===== config.mk =====
export PLATFORM = ihp-sg13g2
export DESIGN_NAME = hv_bist_ctrl_flat
export DESIGN_NICKNAME = d
export VERILOG_FILES = /design/src/rtl/hv_bist_pkg.sv /design/src/rtl/hv_bist_ctrl_if.sv /design/src/rtl/hv_bist_tmr.sv /design/src/rtl/hv_bist_ctrl.sv /design/src/flat_wrapper.sv
export SDC_FILE = /design/constraint.sdc
export NUM_CORES = 1
export LEC_CHECK = 0
export ABC_CLOCK_PERIOD_IN_PS = 1900
export BUFFER_PORTS_ARGS = -buffer_cell sg13g2_buf_2
export CAP_MARGIN = 20
export CELL_PAD_IN_SITES_DETAIL_PLACEMENT = 0
export CELL_PAD_IN_SITES_GLOBAL_PLACEMENT = 1
export CORE_MARGIN = 35
export CORE_UTILIZATION = 47
export CTS_BUF_LIST = sg13g2_buf_8
export CTS_CLUSTER_SIZE = 6
export DETAILED_ROUTE_END_ITERATION = 8
export GPL_TIMING_DRIVEN = 0
export HOLD_SLACK_MARGIN = 0.1
export PLACE_DENSITY_LB_ADDON = 0.1
export SYNTH_ARGS = -nofsm -noshare
export SYNTH_HDL_FRONTEND = slang
export SYNTH_HIERARCHICAL = 1
export SYNTH_SLANG_ARGS = --single-unit

===== constraint.sdc =====
create_clock -name i_clk -period 1.9 [get_ports i_clk]
set_input_delay 0.19 -clock i_clk [delete_from_list [all_inputs] [get_ports i_clk]]
set_output_delay 0.19 -clock i_clk [all_outputs]
set_load 0.03 [all_outputs]

===== src/rtl/hv_bist_pkg.sv =====
// Shared types and constants for the HV die BIST sequencer and the analog BIST engine.
package hv_bist_pkg;

    localparam int ITEM_NUM = 6;
    localparam int FC_W     = ITEM_NUM + 2;

    // Fail-code bit positions above the per-item field
    localparam int FC_ABIST_TMO = 6;
    localparam int FC_LBIST     = 7;

    localparam int ITEM_OV     = 0;
    localparam int ITEM_OT     = 1;
    localparam int ITEM_OPSCOD = 2;
    localparam int ITEM_OC     = 3;
    localparam int ITEM_SC     = 4;
    localparam int ITEM_ADC    = 5;

    typedef enum logic [1:0] {
        IDLE  = 2'd0,
        ABIST = 2'd1,
        LBIST = 2'd2,
        DONE  = 2'd3
    } bist_st_e;

    function automatic int tmr_width(input int abist_us, input int lbist_us, input int clk_m);
        int max_us;
        max_us = (abist_us > lbist_us) ? abist_us : lbist_us;
        return $clog2(max_us * clk_m + 1);
    endfunction

endpackage


===== src/rtl/hv_bist_ctrl_if.sv =====
// Request, analog-engine and LBIST handshake signals of the BIST sequencer.
interface hv_bist_ctrl_if import hv_bist_pkg::*; ();

    logic                i_bist_req;
    logic                i_bist_clr;
    logic                o_bist_en;
    logic                i_abist_done;
    logic [ITEM_NUM-1:0] i_abist_status;
    logic                o_lbist_start;
    logic                i_lbist_done;
    logic                i_lbist_pass;
    logic                o_bist_busy;
    logic                o_bist_done;
    logic                o_bist_fail;
    logic [FC_W-1:0]     o_bist_fail_code;

    modport slave (
        input  i_bist_req, i_bist_clr, i_abist_done, i_abist_status,
               i_lbist_done, i_lbist_pass,
        output o_bist_en, o_lbist_start, o_bist_busy, o_bist_done,
               o_bist_fail, o_bist_fail_code
    );

    modport master (
        output i_bist_req, i_bist_clr, i_abist_done, i_abist_status,
               i_lbist_done, i_lbist_pass,
        input  o_bist_en, o_lbist_start, o_bist_busy, o_bist_done,
               o_bist_fail, o_bist_fail_code
    );

endinterface


===== src/rtl/hv_bist_tmr.sv =====
// Saturating phase timer with synchronous clear and a terminal-count compare.
module hv_bist_tmr #(
    parameter int W = 14
) (
    input  logic         clk,
    input  logic         rst_n,
    input  logic         clr_i,
    input  logic [W-1:0] limit_i,
    output logic         tc_o
);

    logic [W-1:0] cnt_q, cnt_d;

    always_comb begin
        cnt_d = cnt_q;
        if (clr_i) begin
            cnt_d = '0;
        end else if (cnt_q != '1) begin
            cnt_d = cnt_q + W'(1);
        end
    end

    // NOTE: state registers use non-blocking assignments so every flop samples pre-edge values.
    always_ff @(posedge clk or negedge rst_n) begin
        if (!rst_n) begin
            cnt_q <= '0;
        end else begin
            cnt_q <= cnt_d;
        end
    end

    assign tc_o = (cnt_q == limit_i);

endmodule


===== src/rtl/hv_bist_ctrl.sv =====
// HV die BIST sequencer: analog BIST, then a one-shot LBIST handshake, both under timeout,
// ending in a sticky done/fail result with a fail code.
module hv_bist_ctrl import hv_bist_pkg::*; #(
    parameter int CLK_M        = 48,
    parameter int ABIST_TMO_US = 200,
    parameter int LBIST_TMO_US = 100
) (
    input  logic           i_clk,
    input  logic           i_rst_n,
    hv_bist_ctrl_if.slave  bus
);

    localparam int TMR_W = tmr_width(ABIST_TMO_US, LBIST_TMO_US, CLK_M);
    localparam logic [TMR_W-1:0] ABIST_LIM = TMR_W'(ABIST_TMO_US * CLK_M - 1);
    localparam logic [TMR_W-1:0] LBIST_LIM = TMR_W'(LBIST_TMO_US * CLK_M - 1);

    bist_st_e        state_q, state_d;
    logic            req_q;
    logic [FC_W-1:0] code_q, code_d;
    logic            en_q, en_d;
    logic            start_q, start_d;
    logic            busy_q, busy_d;
    logic            done_q, done_d;
    logic            fail_q, fail_d;

    logic             req_rise;
    logic             tmr_clr;
    logic             tmr_tc;
    logic [TMR_W-1:0] tmr_lim;

    assign req_rise = bus.i_bist_req & ~req_q;
    assign tmr_clr  = (state_d != state_q);
    assign tmr_lim  = (state_q == ABIST) ? ABIST_LIM : LBIST_LIM;

    hv_bist_tmr #(.W(TMR_W)) u_tmr (
        .clk     (i_clk),
        .rst_n   (i_rst_n),
        .clr_i   (tmr_clr),
        .limit_i (tmr_lim),
        .tc_o    (tmr_tc)
    );

    // NOTE: every signal assigned here gets a default first, so no path can infer a latch.
    always_comb begin
        state_d = state_q;
        code_d  = code_q;

        unique case (state_q)
            IDLE: begin
                if (req_rise) state_d = ABIST;
            end
            ABIST: begin
                if (bus.i_bist_clr) begin
                    state_d = IDLE;
                    code_d  = '0;
                end else if (bus.i_abist_done) begin
                    code_d[ITEM_NUM-1:0] = bus.i_abist_status;
                    state_d              = LBIST;
                end else if (tmr_tc) begin
                    code_d[ITEM_NUM-1:0]  = bus.i_abist_status;
                    code_d[FC_ABIST_TMO]  = 1'b1;
                    state_d               = DONE;
                end
            end
            LBIST: begin
                // The start pulse marks the first cycle, where a stale done level is ignored
                if (bus.i_bist_clr) begin
                    state_d = IDLE;
                    code_d  = '0;
                end else if (!start_q && bus.i_lbist_done) begin
                    code_d[FC_LBIST] = ~bus.i_lbist_pass;
                    state_d          = DONE;
                end else if (tmr_tc) begin
                    code_d[FC_LBIST] = 1'b1;
                    state_d          = DONE;
                end
            end
            DONE: begin
                if (bus.i_bist_clr) begin
                    state_d = IDLE;
                    code_d  = '0;
                end
            end
            default: state_d = IDLE;
        endcase

        en_d    = (state_d inside {ABIST, LBIST});
        busy_d  = (state_d inside {ABIST, LBIST});
        start_d = (state_d == LBIST) && (state_q != LBIST);
        done_d  = (state_d == DONE);
        fail_d  = |code_d;
    end

    always_ff @(posedge i_clk or negedge i_rst_n) begin
        if (!i_rst_n) begin
            state_q <= IDLE;
            req_q   <= 1'b0;
            code_q  <= '0;
            en_q    <= 1'b0;
            start_q <= 1'b0;
            busy_q  <= 1'b0;
            done_q  <= 1'b0;
            fail_q  <= 1'b0;
        end else begin
            state_q <= state_d;
            req_q   <= bus.i_bist_req;
            code_q  <= code_d;
            en_q    <= en_d;
            start_q <= start_d;
            busy_q  <= busy_d;
            done_q  <= done_d;
            fail_q  <= fail_d;
        end
    end

    assign bus.o_bist_en        = en_q;
    assign bus.o_lbist_start    = start_q;
    assign bus.o_bist_busy      = busy_q;
    assign bus.o_bist_done      = done_q;
    assign bus.o_bist_fail      = fail_q;
    assign bus.o_bist_fail_code = code_q;

endmodule


===== src/flat_wrapper.sv =====
// flat-port wrapper written by rule: the top's interface ports become plain ports
module hv_bist_ctrl_flat import hv_bist_pkg::*;
#(
    parameter int CLK_M        = 48,
    parameter int ABIST_TMO_US = 200,
    parameter int LBIST_TMO_US = 100
)
  (i_clk, i_rst_n, bus_i_bist_req, bus_i_bist_clr, bus_i_abist_done, bus_i_abist_status, bus_i_lbist_done, bus_i_lbist_pass, bus_o_bist_en, bus_o_lbist_start, bus_o_bist_busy, bus_o_bist_done, bus_o_bist_fail, bus_o_bist_fail_code);
  hv_bist_ctrl_if bus_i ();
  input  logic i_clk;
  input  logic i_rst_n;
  input wire logic [$bits(bus_i.i_bist_req)-1:0] bus_i_bist_req;
  input wire logic [$bits(bus_i.i_bist_clr)-1:0] bus_i_bist_clr;
  input wire logic [$bits(bus_i.i_abist_done)-1:0] bus_i_abist_done;
  input wire logic [$bits(bus_i.i_abist_status)-1:0] bus_i_abist_status;
  input wire logic [$bits(bus_i.i_lbist_done)-1:0] bus_i_lbist_done;
  input wire logic [$bits(bus_i.i_lbist_pass)-1:0] bus_i_lbist_pass;
  output wire logic [$bits(bus_i.o_bist_en)-1:0] bus_o_bist_en;
  output wire logic [$bits(bus_i.o_lbist_start)-1:0] bus_o_lbist_start;
  output wire logic [$bits(bus_i.o_bist_busy)-1:0] bus_o_bist_busy;
  output wire logic [$bits(bus_i.o_bist_done)-1:0] bus_o_bist_done;
  output wire logic [$bits(bus_i.o_bist_fail)-1:0] bus_o_bist_fail;
  output wire logic [$bits(bus_i.o_bist_fail_code)-1:0] bus_o_bist_fail_code;
  assign bus_i.i_bist_req = bus_i_bist_req;
  assign bus_i.i_bist_clr = bus_i_bist_clr;
  assign bus_i.i_abist_done = bus_i_abist_done;
  assign bus_i.i_abist_status = bus_i_abist_status;
  assign bus_i.i_lbist_done = bus_i_lbist_done;
  assign bus_i.i_lbist_pass = bus_i_lbist_pass;
  assign bus_o_bist_en = bus_i.o_bist_en;
  assign bus_o_lbist_start = bus_i.o_lbist_start;
  assign bus_o_bist_busy = bus_i.o_bist_busy;
  assign bus_o_bist_done = bus_i.o_bist_done;
  assign bus_o_bist_fail = bus_i.o_bist_fail;
  assign bus_o_bist_fail_code = bus_i.o_bist_fail_code;
  hv_bist_ctrl #(.CLK_M(CLK_M), .ABIST_TMO_US(ABIST_TMO_US), .LBIST_TMO_US(LBIST_TMO_US)) u_core (.i_clk(i_clk), .i_rst_n(i_rst_n), .bus(bus_i));
endmodule

=== Word level (Yosys, flattened, before mapping) ===
Cells that the tools add are included.
W data, S select, Z words.

* Equality and inequality tests: 10
* Reduce and logical (&&, ||, !) cells: 7
* Add/subtract/negate cells: 1
* Muxes and demuxes: 22
* Bitwise operators: 3

{| class="wikitable"
|+ Operator list
! cell !! number
|-
| $mux W14 || 3
|-
| $pmux W8 S3 || 1
|-
| $mux W7 || 3
|-
| $add A14 B1 Y14 const B || 1
|-
| $eq A14 B14 Y1 || 1
|-
| $mux W2 || 7
|-
| $ne A14 B14 Y1 const B || 1
|-
| $eq A2 B2 Y1 const B || 4
|-
| $mux W8 || 1
|-
| $pmux W2 S4 || 1
|-
| $reduce_or A8 Y1 || 1
|-
| $mux W6 || 1
|-
| $mux W1 || 5
|-
| $eq A2 B1 Y1 const B || 2
|-
| $reduce_bool A2 Y1 || 2
|-
| $logic_and A1 B1 Y1 || 2
|-
| $logic_not A2 Y1 || 1
|-
| $ne A2 B2 Y1 || 1
|-
| $ne A2 B2 Y1 const B || 1
|-
| $not A1 Y1 || 2
|-
| $and A1 B1 Y1 || 1
|-
| $logic_not A1 Y1 || 1
|}

* Output and inout bits: 13
* Logic and storage cells: 51
* Input bits: 13
* Flip-flop bits (word level): 29

=== Logic depth before layout (Yosys ltp) ===
Gate-level depths: netlist of the first run.

* Word-level depth: 9
* Gate-level depth with buffers: 12
* Depth with buffers taken out: 12

=== By module ===
The synthesis of the first run kept the hierarchy.

{| class="wikitable"
|+ By module, submodules not included
! module !! seq. area each (sq um) !! times used !! area each (sq um) !! cells each
|-
| hv_bist_tmr || 685.8 || 1 || 1,611.2 || 97
|-
| hv_bist_ctrl || 734.8 || 1 || 1,347.8 || 80
|}

=== Worst setup path after synthesis of the first run ===
No wires, ideal clock.

* Kind: register to register
* Start point: register u_core.state_q[1]
* End point: register u_core.u_tmr.cnt_q[13]
* Library setup time: 0.127 ns
* Setup slack: 0.230 ns
* Buffers on the path: 1
* Required time: 1.773 ns
* Data arrival time: 1.543 ns
* Stages on the path, launching flop included: 12
* Period minus slack after synthesis: 1.670 ns
* Path through: dfrbpq_1 > nand2b_2 > inv_1 > xnor2_1 > nand4_1 > nor3_1 > nor2_1 > o21ai_1 > a21oi_1 > a21oi_1 > buf_1 > o21ai_1

* Cells in the longest elaborated chain, start to end: 9
* Elaborated cells between the ends (all ways): 17
* Those cells by class: eq/ne (5); mux (10); reduce/logical (2)

{| class="wikitable"
|+ Ends and longest elaborated chain
! item !! line !! RTL
|-
| start: declaration || hv_bist_ctrl.sv:17 || <nowiki>bist_st_e state_q, state_d;</nowiki>
|-
| start signal: assignment || hv_bist_ctrl.sv:105 || <nowiki>state_q <= state_d;</nowiki>
|-
| $eq A2 B1 Y1 * || hv_bist_ctrl.sv:33 || <nowiki>assign tmr_lim = (state_q == ABIST) ? ABIST_LIM : LBIST_LIM;</nowiki>
|-
| $mux W14 * || hv_bist_ctrl.sv:33 ||
|-
| named net u_core.tmr_lim[12] || hv_bist_ctrl.sv:29 || <nowiki>logic [TMR_W-1:0] tmr_lim;</nowiki>
|-
| $eq A14 B14 Y1 * || hv_bist_tmr.sv:32 || <nowiki>assign tc_o = (cnt_q == limit_i);</nowiki>
|-
| named net u_core.tmr_tc || hv_bist_ctrl.sv:28 || <nowiki>logic tmr_tc;</nowiki>
|-
| $mux W2 * || hv_bist_ctrl.sv:59, hv_bist_ctrl.sv:73 ||
|-
| $mux W2 (on tied branches) || hv_bist_ctrl.sv:70, hv_bist_ctrl.sv:56 ||
|-
| $mux W2 (on tied branches) || hv_bist_ctrl.sv:67, hv_bist_ctrl.sv:53 ||
|-
| $pmux W2 S4 * || hv_bist_ctrl.sv:48 || <nowiki>unique case (state_q)</nowiki>
|-
| $ne A2 B2 Y1 * || hv_bist_ctrl.sv:32 || <nowiki>assign tmr_clr = (state_d != state_q);</nowiki>
|-
| named net u_core.tmr_clr || hv_bist_ctrl.sv:27 || <nowiki>logic tmr_clr;</nowiki>
|-
| $mux W14 or $reduce_bool A2 Y1 (tied branches) || - ||
|-
| end signal: assignment || hv_bist_tmr.sv:28 || <nowiki>cnt_q <= cnt_d;</nowiki>
|-
| end: declaration || hv_bist_tmr.sv:12 || <nowiki>logic [W-1:0] cnt_q, cnt_d;</nowiki>
|}

Mark *: on every way through the listed nets, which the timed path passes. The rest lies on a longest branch.
A chain may end at the register's enable or synchronous reset.

=== Worst setup path after layout of the first run ===
Same ends and word-level chain as after synthesis.

==> results of run 1 <==
[sequential cells by signal, indices dropped and copies added, names as in the netlist]
register,count
u_core/bus.o_bist_fail_code,8
u_core/state_q,2
u_core/bus.o_bist_done,1
u_core/req_q,1
u_core/bus.o_lbist_start,1
u_core/bus.o_bist_fail,1
u_core/u_tmr/cnt_q,14
u_core/bus.o_bist_busy,1
[worst paths after layout]
check,cells after the start,to,start
min in group asynchronous,3,u_core/u_tmr/cnt_q[5]$_DFFE_PN0P_,i_rst_n
worst max register to register,13,u_core/u_tmr/cnt_q[13]$_DFFE_PN0P_,u_core/state_q[1]$_DFF_PN0_
worst min register to register,2,u_core/bus.o_bist_fail_code[6]$_DFF_PN0_,u_core/bus.o_bist_fail_code[6]$_DFF_PN0_
max in group asynchronous,3,u_core/u_tmr/cnt_q[0]$_DFFE_PN0P_,i_rst_n
worst max-delay path,13,u_core/u_tmr/cnt_q[13]$_DFFE_PN0P_,u_core/state_q[1]$_DFF_PN0_
worst min-delay path,1,u_core/req_q$_DFF_PN0_,bus_i_bist_req
[cell type report]
cell class / instances / area, sq um / area share
tie: 7 / 50.8 / 0.0143
sequential: 29 / 1420 / 0.400
buffer: 6 / 94.3 / 0.0265
inverter: 12 / 68.9 / 0.0194
clock buffer: 9 / 212 / 0.0597
timing repair buffer: 36 / 314 / 0.0883
clock inverter: 3 / 16.3 / 0.00459
multi-input combinational: 128 / 1380 / 0.387
[synthesized netlist by cell type (2+ instances only)]
library cell,n,area [sq um]
nor3_1,7,63.5
and4_1,4,58.1
dfrbpq_1,29,1420
o21ai_1,9,81.6
xnor2_1,11,160
nand3b_1,7,88.9
nand4_1,6,65.3
nand2_1,6,43.5
buf_1,3,21.8
a22oi_1,7,75.9
and2_1,4,36.3
nand3_1,5,45.4
nor2b_1,7,63.5
buf_8,3,70.8
nand2b_1,7,63.5
nor2_2,2,21.8
xor2_1,4,58.1
a21oi_1,16,145
nor3_2,3,49.0
inv_1,11,59.9
and3_1,2,25.4
nor4_1,3,32.7
nor2_1,11,79.8
[cell families (layout without fill, tap and decap cells)]
| logic type | after synthesis | after routing | share of synthesized area |
|---|---|---|---|
| AND/OR/NAND/NOR | 79 | 79 | 0.274 |
| AO/OA/AOI/OAI | 33 | 33 | 0.107 |
| flip-flops | 29 | 29 | 0.480 |
| buffers and inverters | 18 | 66 | 0.0540 |
| XOR/XNOR | 15 | 15 | 0.0736 |
| other | 2 | 7 | 0.00491 |
| multiplexers | 1 | 1 | 0.00613 |
[what timing repair did]
item / in CTS / in global routing
setup buffers: 1 / 3
resized for setup: 4 / 3
endpoints found under the setup margin: 16 / 14
hold endpoints to repair: 0 / 0
hold buffers: 0 / 0
pin swaps: 0 / 2
[power breakdown]
part	switching, mW	internal, mW	total (mW)
clock network	0.182	0.351	0.533
registers	0.0491	0.929	0.978
logic	0.175	0.125	0.300
total	0.406	1.41	1.81
[metal layers]
layer	GRT usage	up-vias
Metal1	-	741
Metal2	0.0918	646
Metal3	0.0549	33
Metal4	0	0
Metal5	0	-
==> qor.txt, run 1 <==
Initial Utilization: 0.494
CP Max Fanout: 8
Final Hold Fails: 0
commonest cells after routing, fill and taps aside: dfrbpq_1 (29), buf_2 (26), a21oi_1 (15), inv_1 (13)
Yosys reg bits: 29
peak supply drop: 3.55 mV
cell total after placement: 214
CP peak stage delay: 0.18 ns
r2r setup slk: 0.1 ns
via count: 1420
fin. max-slew vios: 0
cell area after synthesis: 0.00296 sq mm
Final Worst Setup Slack: 0.0972 ns
Metal4 wire len: 91 um
Power per Cell Area: 510 mW/mm^2
max-fanout violation count: 0
Max Used Layer: Metal4
startpoint class of the critical path: flop
WP data required: 1.95 ns
CTS HTree Levels: 3
worst skew pair latency: 0.17 ns
Mapped Cells: 177
yosys warns: 5
CORE AREA: 0.00599 sq mm
FMAX: 555 MHz
Clock Skew: 0.00437 ns
Overflow after GRT: 0
CTS max path bufs: 2
GRT Overall Usage: 0.0357
Nets: 242
wire per inst: 25.2 um
total clock sinks: 29
global-route wire length before repair: 8800 um
final wirelength: 5790 um
drt first pass iters: 4
design area: 0.00355 sq mm
clk slew on worst S/H paths: 0.03 ns
Yosys cell types: 33
via count of the first global-routing pass: 1378
FILL cells: 334
row count: 20
I/O pins: 26
Critical Path AT: 1.85 ns
fin cells: 230
Crit Path Category: flop to flop
Die W: 149 um
worst slew pin tran: 0.284 ns
Setup Viol. Count Final: 0
Area growth, synth to finish: 20.1%
# Taps: 0
Metal3 Routed Length: 2530 um
routed vias/inst: 6.17
initial antenna violation count: 0
# diodes: 0
Final min period: 1.80 ns
status: finished clean
port buffer count: 24
setup slack at placement: -0.290 ns
GP Congestion: 0.512
HPWL Detailed: 4430 um
dominant synthesized flop cell: dfrbpq_1
Slew headroom: 0.887
WL Metal2: 3160 um
share of layout cells above drive strength 1: 0.222
WHS: 0.127 ns
CP max stage cell: dfrbpq_1
DRC: 0
Setup TNS Final: 0 ns
sequential area share after synthesis: 0.480
First DRT Iteration DRCs: 130
crit path buf inv count: 3
Post-DP Area: 0.00327 sq mm
commonest non-fill, non-tap cell in the layout: dfrbpq_1
pin count of the biggest net entering global routing: 9
cts bufs inserted: 9
Util after Layout: 0.594
CTS tree: built
delay-heaviest family, CP: simple AND/OR/NAND/NOR gates
root buffer selected by CTS: buf_8
crit path cell chain: buf_2, nand2b_2, xor2_1, nor4_1, nand3_1, nor3_2, nor2_1, o21ai_1, a21oi_1, a21oi_2, buf_2, buf_4, o21ai_1
die height: 149 um
Die Area: 0.0223 sq mm
Avg Inst Size Synth: 16.7 sq um
total power: 1.81 mW
Pleak: 169 nW
fin crit share: 0.949
worst min path class: input pin to flop
Post-DRT Antenna Nets: 0
CP endpoint kind: flop
maxcap violations: 0
Note: power is estimated with default switching activity, not from simulation.
==> run 2: changes to the inputs <==
ABC_CLOCK_PERIOD_IN_PS = 2260   (was 1900)
CORE_UTILIZATION = 50   (was 47)
clock period = 2.26 ns   (was 1.9 ns; I/O delays follow)
==> run 2 against run 1 <==
Final area fell by 1.3%. Fmax decreased by 9.3%. Worst hold slack improved by 0.036 ns. Register-to-register slack improved by 0.18 ns. Critical path depth unchanged. Count of clock-buffer cells in the layout did not move. Largest power group unchanged. Power fell by 17%. Via count down 2.2%. Highest routed layer unchanged.
==> qor.txt, run 2 (synthesis results as in run 1) <==
status: finished clean
internal power: 1.18 mW
die height: 147 um
CORE AREA: 0.00552 sq mm
worst min path class: input pin to flop
Overflow after GRT: 0
cts bufs inserted: 9
global-route wire length before repair: 8990 um
First DRT Iteration DRCs: 75
Metal3 Routed Length: 2750 um
HPWL Detailed: 4500 um
Logic pwr share: 0.162
Util after Layout: 0.636
clock share of power: 0.293
Pleak: 143 nW
I/O pins: 26
Power per Cell Area: 430 mW/mm^2
Nets: 238
Setup TNS Final: 0 ns
max-fanout violation count: 0
initial antenna violation count: 0
final wirelength: 5680 um
Reg power frac: 0.545
commonest cells after routing, fill and taps aside: dfrbpq_1 (29), buf_2 (25), a21oi_1 (16), inv_1 (14), buf_8 (12)
drt first pass iters: 4
Register Area: 0.00142 sq mm
GRT Overall Usage: 0.0369
worst hold path depth: 1
# diodes: 0
design area: 0.00351 sq mm
hold path endpoint: u_core/req_q$_DFF_PN0_
Crit Path Category: flop to flop
root buffer selected by CTS: buf_8
fin crit share: 0.879
multi-input logic area: 0.00137 sq mm
fin. max-slew vios: 0
Die W: 147 um
Slew headroom: 0.884
GP Congestion: 0.516
peak supply drop: 5.01 mV
clk slew on worst S/H paths: 0.03 ns
CP Max Fanout: 8
worst skew pair latency: 0.16 ns
Post-DRT Antenna Nets: 0
Clock Skew: 0.00203 ns
Reg-to-Reg End: u_core/u_tmr/cnt_q[13]$_DFFE_PN0P_
WL Metal2: 2870 um
port buffer count: 24
Final min period: 1.99 ns
CTS HTree Levels: 3
row count: 19
total clock sinks: 29
FILL cells: 302
WHS: 0.164 ns
unrepaired setup endpoints after global routing: false
NetSw: 0.333 mW
Die Area: 0.0216 sq mm
wire per inst: 25.1 um
Initial Utilization: 0.537
sw frac: 0.220
worst reg-to-reg path cell count: 13
Metal4 wire len: 70 um
maxcap violations: 0
WP data required: 2.31 ns
max reg flops: 14
min-delay src: bus_i_bist_req
reg2reg start: u_core/state_q[1]$_DFF_PN0_
Area growth, synth to finish: 18.6%
startpoint class of the critical path: flop
share of layout cells above drive strength 1: 0.208
worst slew pin tran: 0.290 ns
CTS tree: built
via count of the first global-routing pass: 1416
setup bufs post-CTS: 0
total power: 1.51 mW
via count: 1389
r2r setup slk: 0.27 ns
CP endpoint kind: flop
FMAX: 503 MHz
# Taps: 0
Critical path origin: u_core/state_q[1]$_DFF_PN0_
pin count of the biggest net entering global routing: 9
Setup Viol. Count Final: 0
CTS max path bufs: 2
Post-DP Area: 0.00327 sq mm
DRC: 0
Critical Path AT: 2.03 ns
routed vias/inst: 6.15
Final Hold Fails: 0
Top reg by flops: u_core/u_tmr/cnt_q
commonest non-fill, non-tap cell in the layout: dfrbpq_1
==> run 2: metal layers <==
layer   part of all wire  up-vias  GRT usage
Metal1                 -      732          -
Metal2              0.50      640     0.0862
Metal3              0.48       17     0.0635
Metal4             0.012        0          0
Metal5                 0        -          0
==> run 2: worst max-delay path by stage <==
stage               slack, ns                                  to  cells past startpoint
global route             0.06  u_core/u_tmr/cnt_q[13]$_DFFE_PN0P_                     13
CTS                      0.12   u_core/u_tmr/cnt_q[9]$_DFFE_PN0P_                     13
floorplan                0.59  u_core/u_tmr/cnt_q[13]$_DFFE_PN0P_                     11
finish                   0.27  u_core/u_tmr/cnt_q[13]$_DFFE_PN0P_                     13
global placement         0.29  u_core/u_tmr/cnt_q[13]$_DFFE_PN0P_                     11
detailed placement       0.13   u_core/u_tmr/cnt_q[9]$_DFFE_PN0P_                     13
==> run 2: repair_timing <==
action | in CTS | in global routing
gates resized for setup | 0 | 2
hold buffers | 0 | 0
setup endpoints to repair | 0 | 8
==> run 2: power groups by stage <==
| stage | Clock [mW] | Combinational, mW | Sequential, mW |
|---|---|---|---|
| 6_report | 0.443 | 0.245 | 0.822 |
| 4_1_cts | 0.453 | 0.248 | 0.822 |
| 2_1_floorplan | 0 | 0.123 | 0.858 |
| 3_3_place_gp | 0 | 0.237 | 0.826 |
| 3_5_place_dp | 0 | 0.247 | 0.828 |
| 5_1_grt | 0.479 | 0.272 | 0.830 |
==> run 2: per-stage QoR <==
| step | cells | setup slack [ns] |
|---|---|---|
| after CTS | 226 | 0.116 |
| final | 226 | 0.273 |
| after floorplan | 182 | 0.590 |
| after detailed placement | 214 | 0.130 |
| after global placement | 206 | 0.286 |
| after global routing | 226 | 0.0580 |
==> run 2: final cells by class <==
type | count | area share
flip-flops and latches | 29 | 0.405
clock buffers | 9 | 0.0605
repair buffers | 32 | 0.0791
inverters | 12 | 0.0191
tie cells | 7 | 0.0145
multi-input cells | 128 | 0.391
clock inverters | 3 | 0.00465
plain buffers | 6 | 0.0264
==> run 2: critical path, cell delays in order, from the launching register on <==
cell,delay [ns]
dfrbpq_1,0.17
buf_1,0.13
nand2b_2,0.19
inv_1,0.16
xnor2_1,0.13
nand4_1,0.16
nor3_2,0.16
nor2_1,0.09
o21ai_1,0.09
a21oi_1,0.07
a21oi_1,0.15
buf_1,0.14
buf_2,0.15
o21ai_1,0.08
==> run 3: changes to the inputs <==
ABC_AREA = 1   (was unset)
CORE_MARGIN = unset   (was 35)
CORE_UTILIZATION = 48   (was 50)
==> run 3 against run 2 <==
Sequential share of layout area fell by 1.4 points. Cell count is 26% higher. Worst hold slack lost 0.0048 ns. Final area is 3.6% higher. Worst setup slack worse by 0.035 ns.
==> qor.txt, run 3 <==
Yosys cell types: 25
DRC: 0
initial antenna violation count: 0
Yosys reg bits: 29
clock share of power: 0.302
worst slew pin tran: 0.267 ns
Area growth, synth to finish: 22.4%
fin cells: 284
peak supply drop: 2.75 mV
worst min path class: input pin to flop
CORE AREA: 0.00591 sq mm
CP Max Fanout: 8
Final Hold Fails: 0
leading area contributor after synthesis: dfrbpq_1
cts-stage hold buffer count: 0
share of layout cells above drive strength 1: 0.194
commonest non-fill, non-tap cell in the layout: inv_1
First DRT Iteration DRCs: 78
Slew headroom: 0.893
Util after Layout: 0.615
Mapped Cells: 222
startpoint class of the critical path: flop
top cells by area, synth: dfrbpq_1 (48%), nand2_1 (11%), inv_1 (8.6%)
internal power: 1.16 mW
commonest cells in the netlist: inv_1 (47), nand2_1 (47), dfrbpq_1 (29)
CTS tree: built
routed vias/inst: 5.00
Die W: 114 um
# Taps: 0
Clock Skew: 0.00172 ns
CTS HTree Levels: 3
yosys warns: 5
clk slew on worst S/H paths: 0.02 ns
cell area after synthesis: 0.00297 sq mm
WP data required: 2.31 ns
cell total after placement: 264
fin crit share: 0.895
Avg Inst Size Synth: 13.4 sq um
I/O pins: 26
final wirelength: 5170 um
worst hold path depth: 1
Critical Path AT: 2.07 ns
NetSw: 0.316 mW
Power per Cell Area: 406 mW/mm^2
Setup TNS Final: 0 ns
commonest cells after routing, fill and taps aside: inv_1 (49), nand2_1 (44), dfrbpq_1 (29), buf_2 (28), nor2_1 (21)
FMAX: 495 MHz
Pleak: 158 nW
Nets: 296
sw frac: 0.214
# diodes: 0
max reg flops: 14
cts bufs inserted: 9
worst reg-to-reg path cell count: 17
worst skew pair latency: 0.17 ns
Final Worst Setup Slack: 0.238 ns
drt first pass iters: 5
Overflow after GRT: 0
Top reg by flops: u_core/u_tmr/cnt_q
status: finished clean
GRT Overall Usage: 0.0629
global-route wire length before repair: 8670 um
Reg power frac: 0.545
row count: 20
maxcap violations: 0
CTS max path bufs: 2
Post-DRT Antenna Nets: 0
HPWL Detailed: 3960 um
sequential area share after synthesis: 0.478
Synth top area share: 0.478
via count: 1420
pin count of the biggest net entering global routing: 9
wire per inst: 18.2 um
via count of the first global-routing pass: 1492
setup slack at placement: -0.277 ns
CP endpoint kind: flop
total clock sinks: 29
WHS: 0.159 ns
root buffer selected by CTS: buf_8
Final min period: 2.02 ns
Initial Utilization: 0.502
max-fanout violation count: 0
port buffer count: 25
Setup Viol. Count Final: 0
dominant synthesized flop cell: dfrbpq_1
fin. max-slew vios: 0
Logic pwr share: 0.153
Crit Path Category: flop to flop
Die Area: 0.0129 sq mm
unrepaired setup endpoints after global routing: false
GP Congestion: 0.512
die height: 114 um
==> run 3: worst max-delay path: stages, from the launching register on <==
cell and delay (ns):
dfrbpq_1 0.23, nand2_2 0.13, xor2_1 0.14, nor3_1 0.14
nand4_1 0.15, nor4_2 0.15, nor2_1 0.07, o21ai_1 0.06
nand2_2 0.08, nand2_1 0.07, nand2_1 0.07, nand2_2 0.06
inv_2 0.04, buf_2 0.13, nand3_1 0.09, buf_4 0.11
buf_2 0.12, nand2_1 0.06
==> run 3: cell type report <==
type / count / area, sq um
fill: 344 / 2280
sequential: 29 / 1420
multi-input combinational: 138 / 1240
timing repair buffer: 41 / 348
inverter: 50 / 283
clock buffer: 9 / 212
tie: 11 / 79.8
buffer: 3 / 36.3
clock inverter: 3 / 16.3
==> run 3: final timing paths <==
path | startpoint | end | slack [ns]
max | u_core/state_q[0]$_DFF_PN0_ | u_core/u_tmr/cnt_q[10]$_DFFE_PN0P_ | 0.24
min | bus_i_bist_req | u_core/req_q$_DFF_PN0_ | 0.16
min reg2reg | u_core/u_tmr/cnt_q[13]$_DFFE_PN0P_ | u_core/u_tmr/cnt_q[13]$_DFFE_PN0P_ | 0.34
max in group asynchronous | i_rst_n | u_core/u_tmr/cnt_q[0]$_DFFE_PN0P_ | 1.58
max reg2reg | u_core/state_q[0]$_DFF_PN0_ | u_core/u_tmr/cnt_q[10]$_DFFE_PN0P_ | 0.24
min in group asynchronous | i_rst_n | u_core/u_tmr/cnt_q[2]$_DFFE_PN0P_ | 0.58
==> run 3: through the flow <==
step	total power [mW]	area [sq um]
floorplan	0.954	3040
global placement	1.02	3260
detailed placement	1.03	3320
CTS	1.48	3570
global route	1.54	3640
finish	1.48	3640
==> run 3: cell families after synthesis <==
kind of cell / Yosys count / share of synthesized area
AOI/OAI and AO/OA: 22 / 0.0690
xor gates and xnor gates: 8 / 0.0391
other: 2 / 0.00489
and+or+nand+nor: 108 / 0.302
buffers and inverters: 53 / 0.107
DFF: 29 / 0.478
==> run 3: power by group through the flow <==
stage	Sequential [mW]	Clock, mW	Combinational, mW
floorplan	0.835	0	0.119
global placement	0.809	0	0.211
detailed placement	0.810	0	0.219
CTS	0.806	0.455	0.221
global route	0.810	0.481	0.253
finish	0.805	0.446	0.226
==> run 3: timing repair <==
item | in CTS | in global routing
setup buffers | 0 | 8
setup endpoints to repair | 10 | 10
gates resized for setup | 4 | 3
pin swaps | 1 | 4
==> run 3: per-layer routing <==
layer	track usage	up-vias	wire (um)
Metal1	-	813	-
Metal2	0.147	596	2620
Metal3	0.108	11	2490
Metal4	0	0	63
Metal5	0	-	0
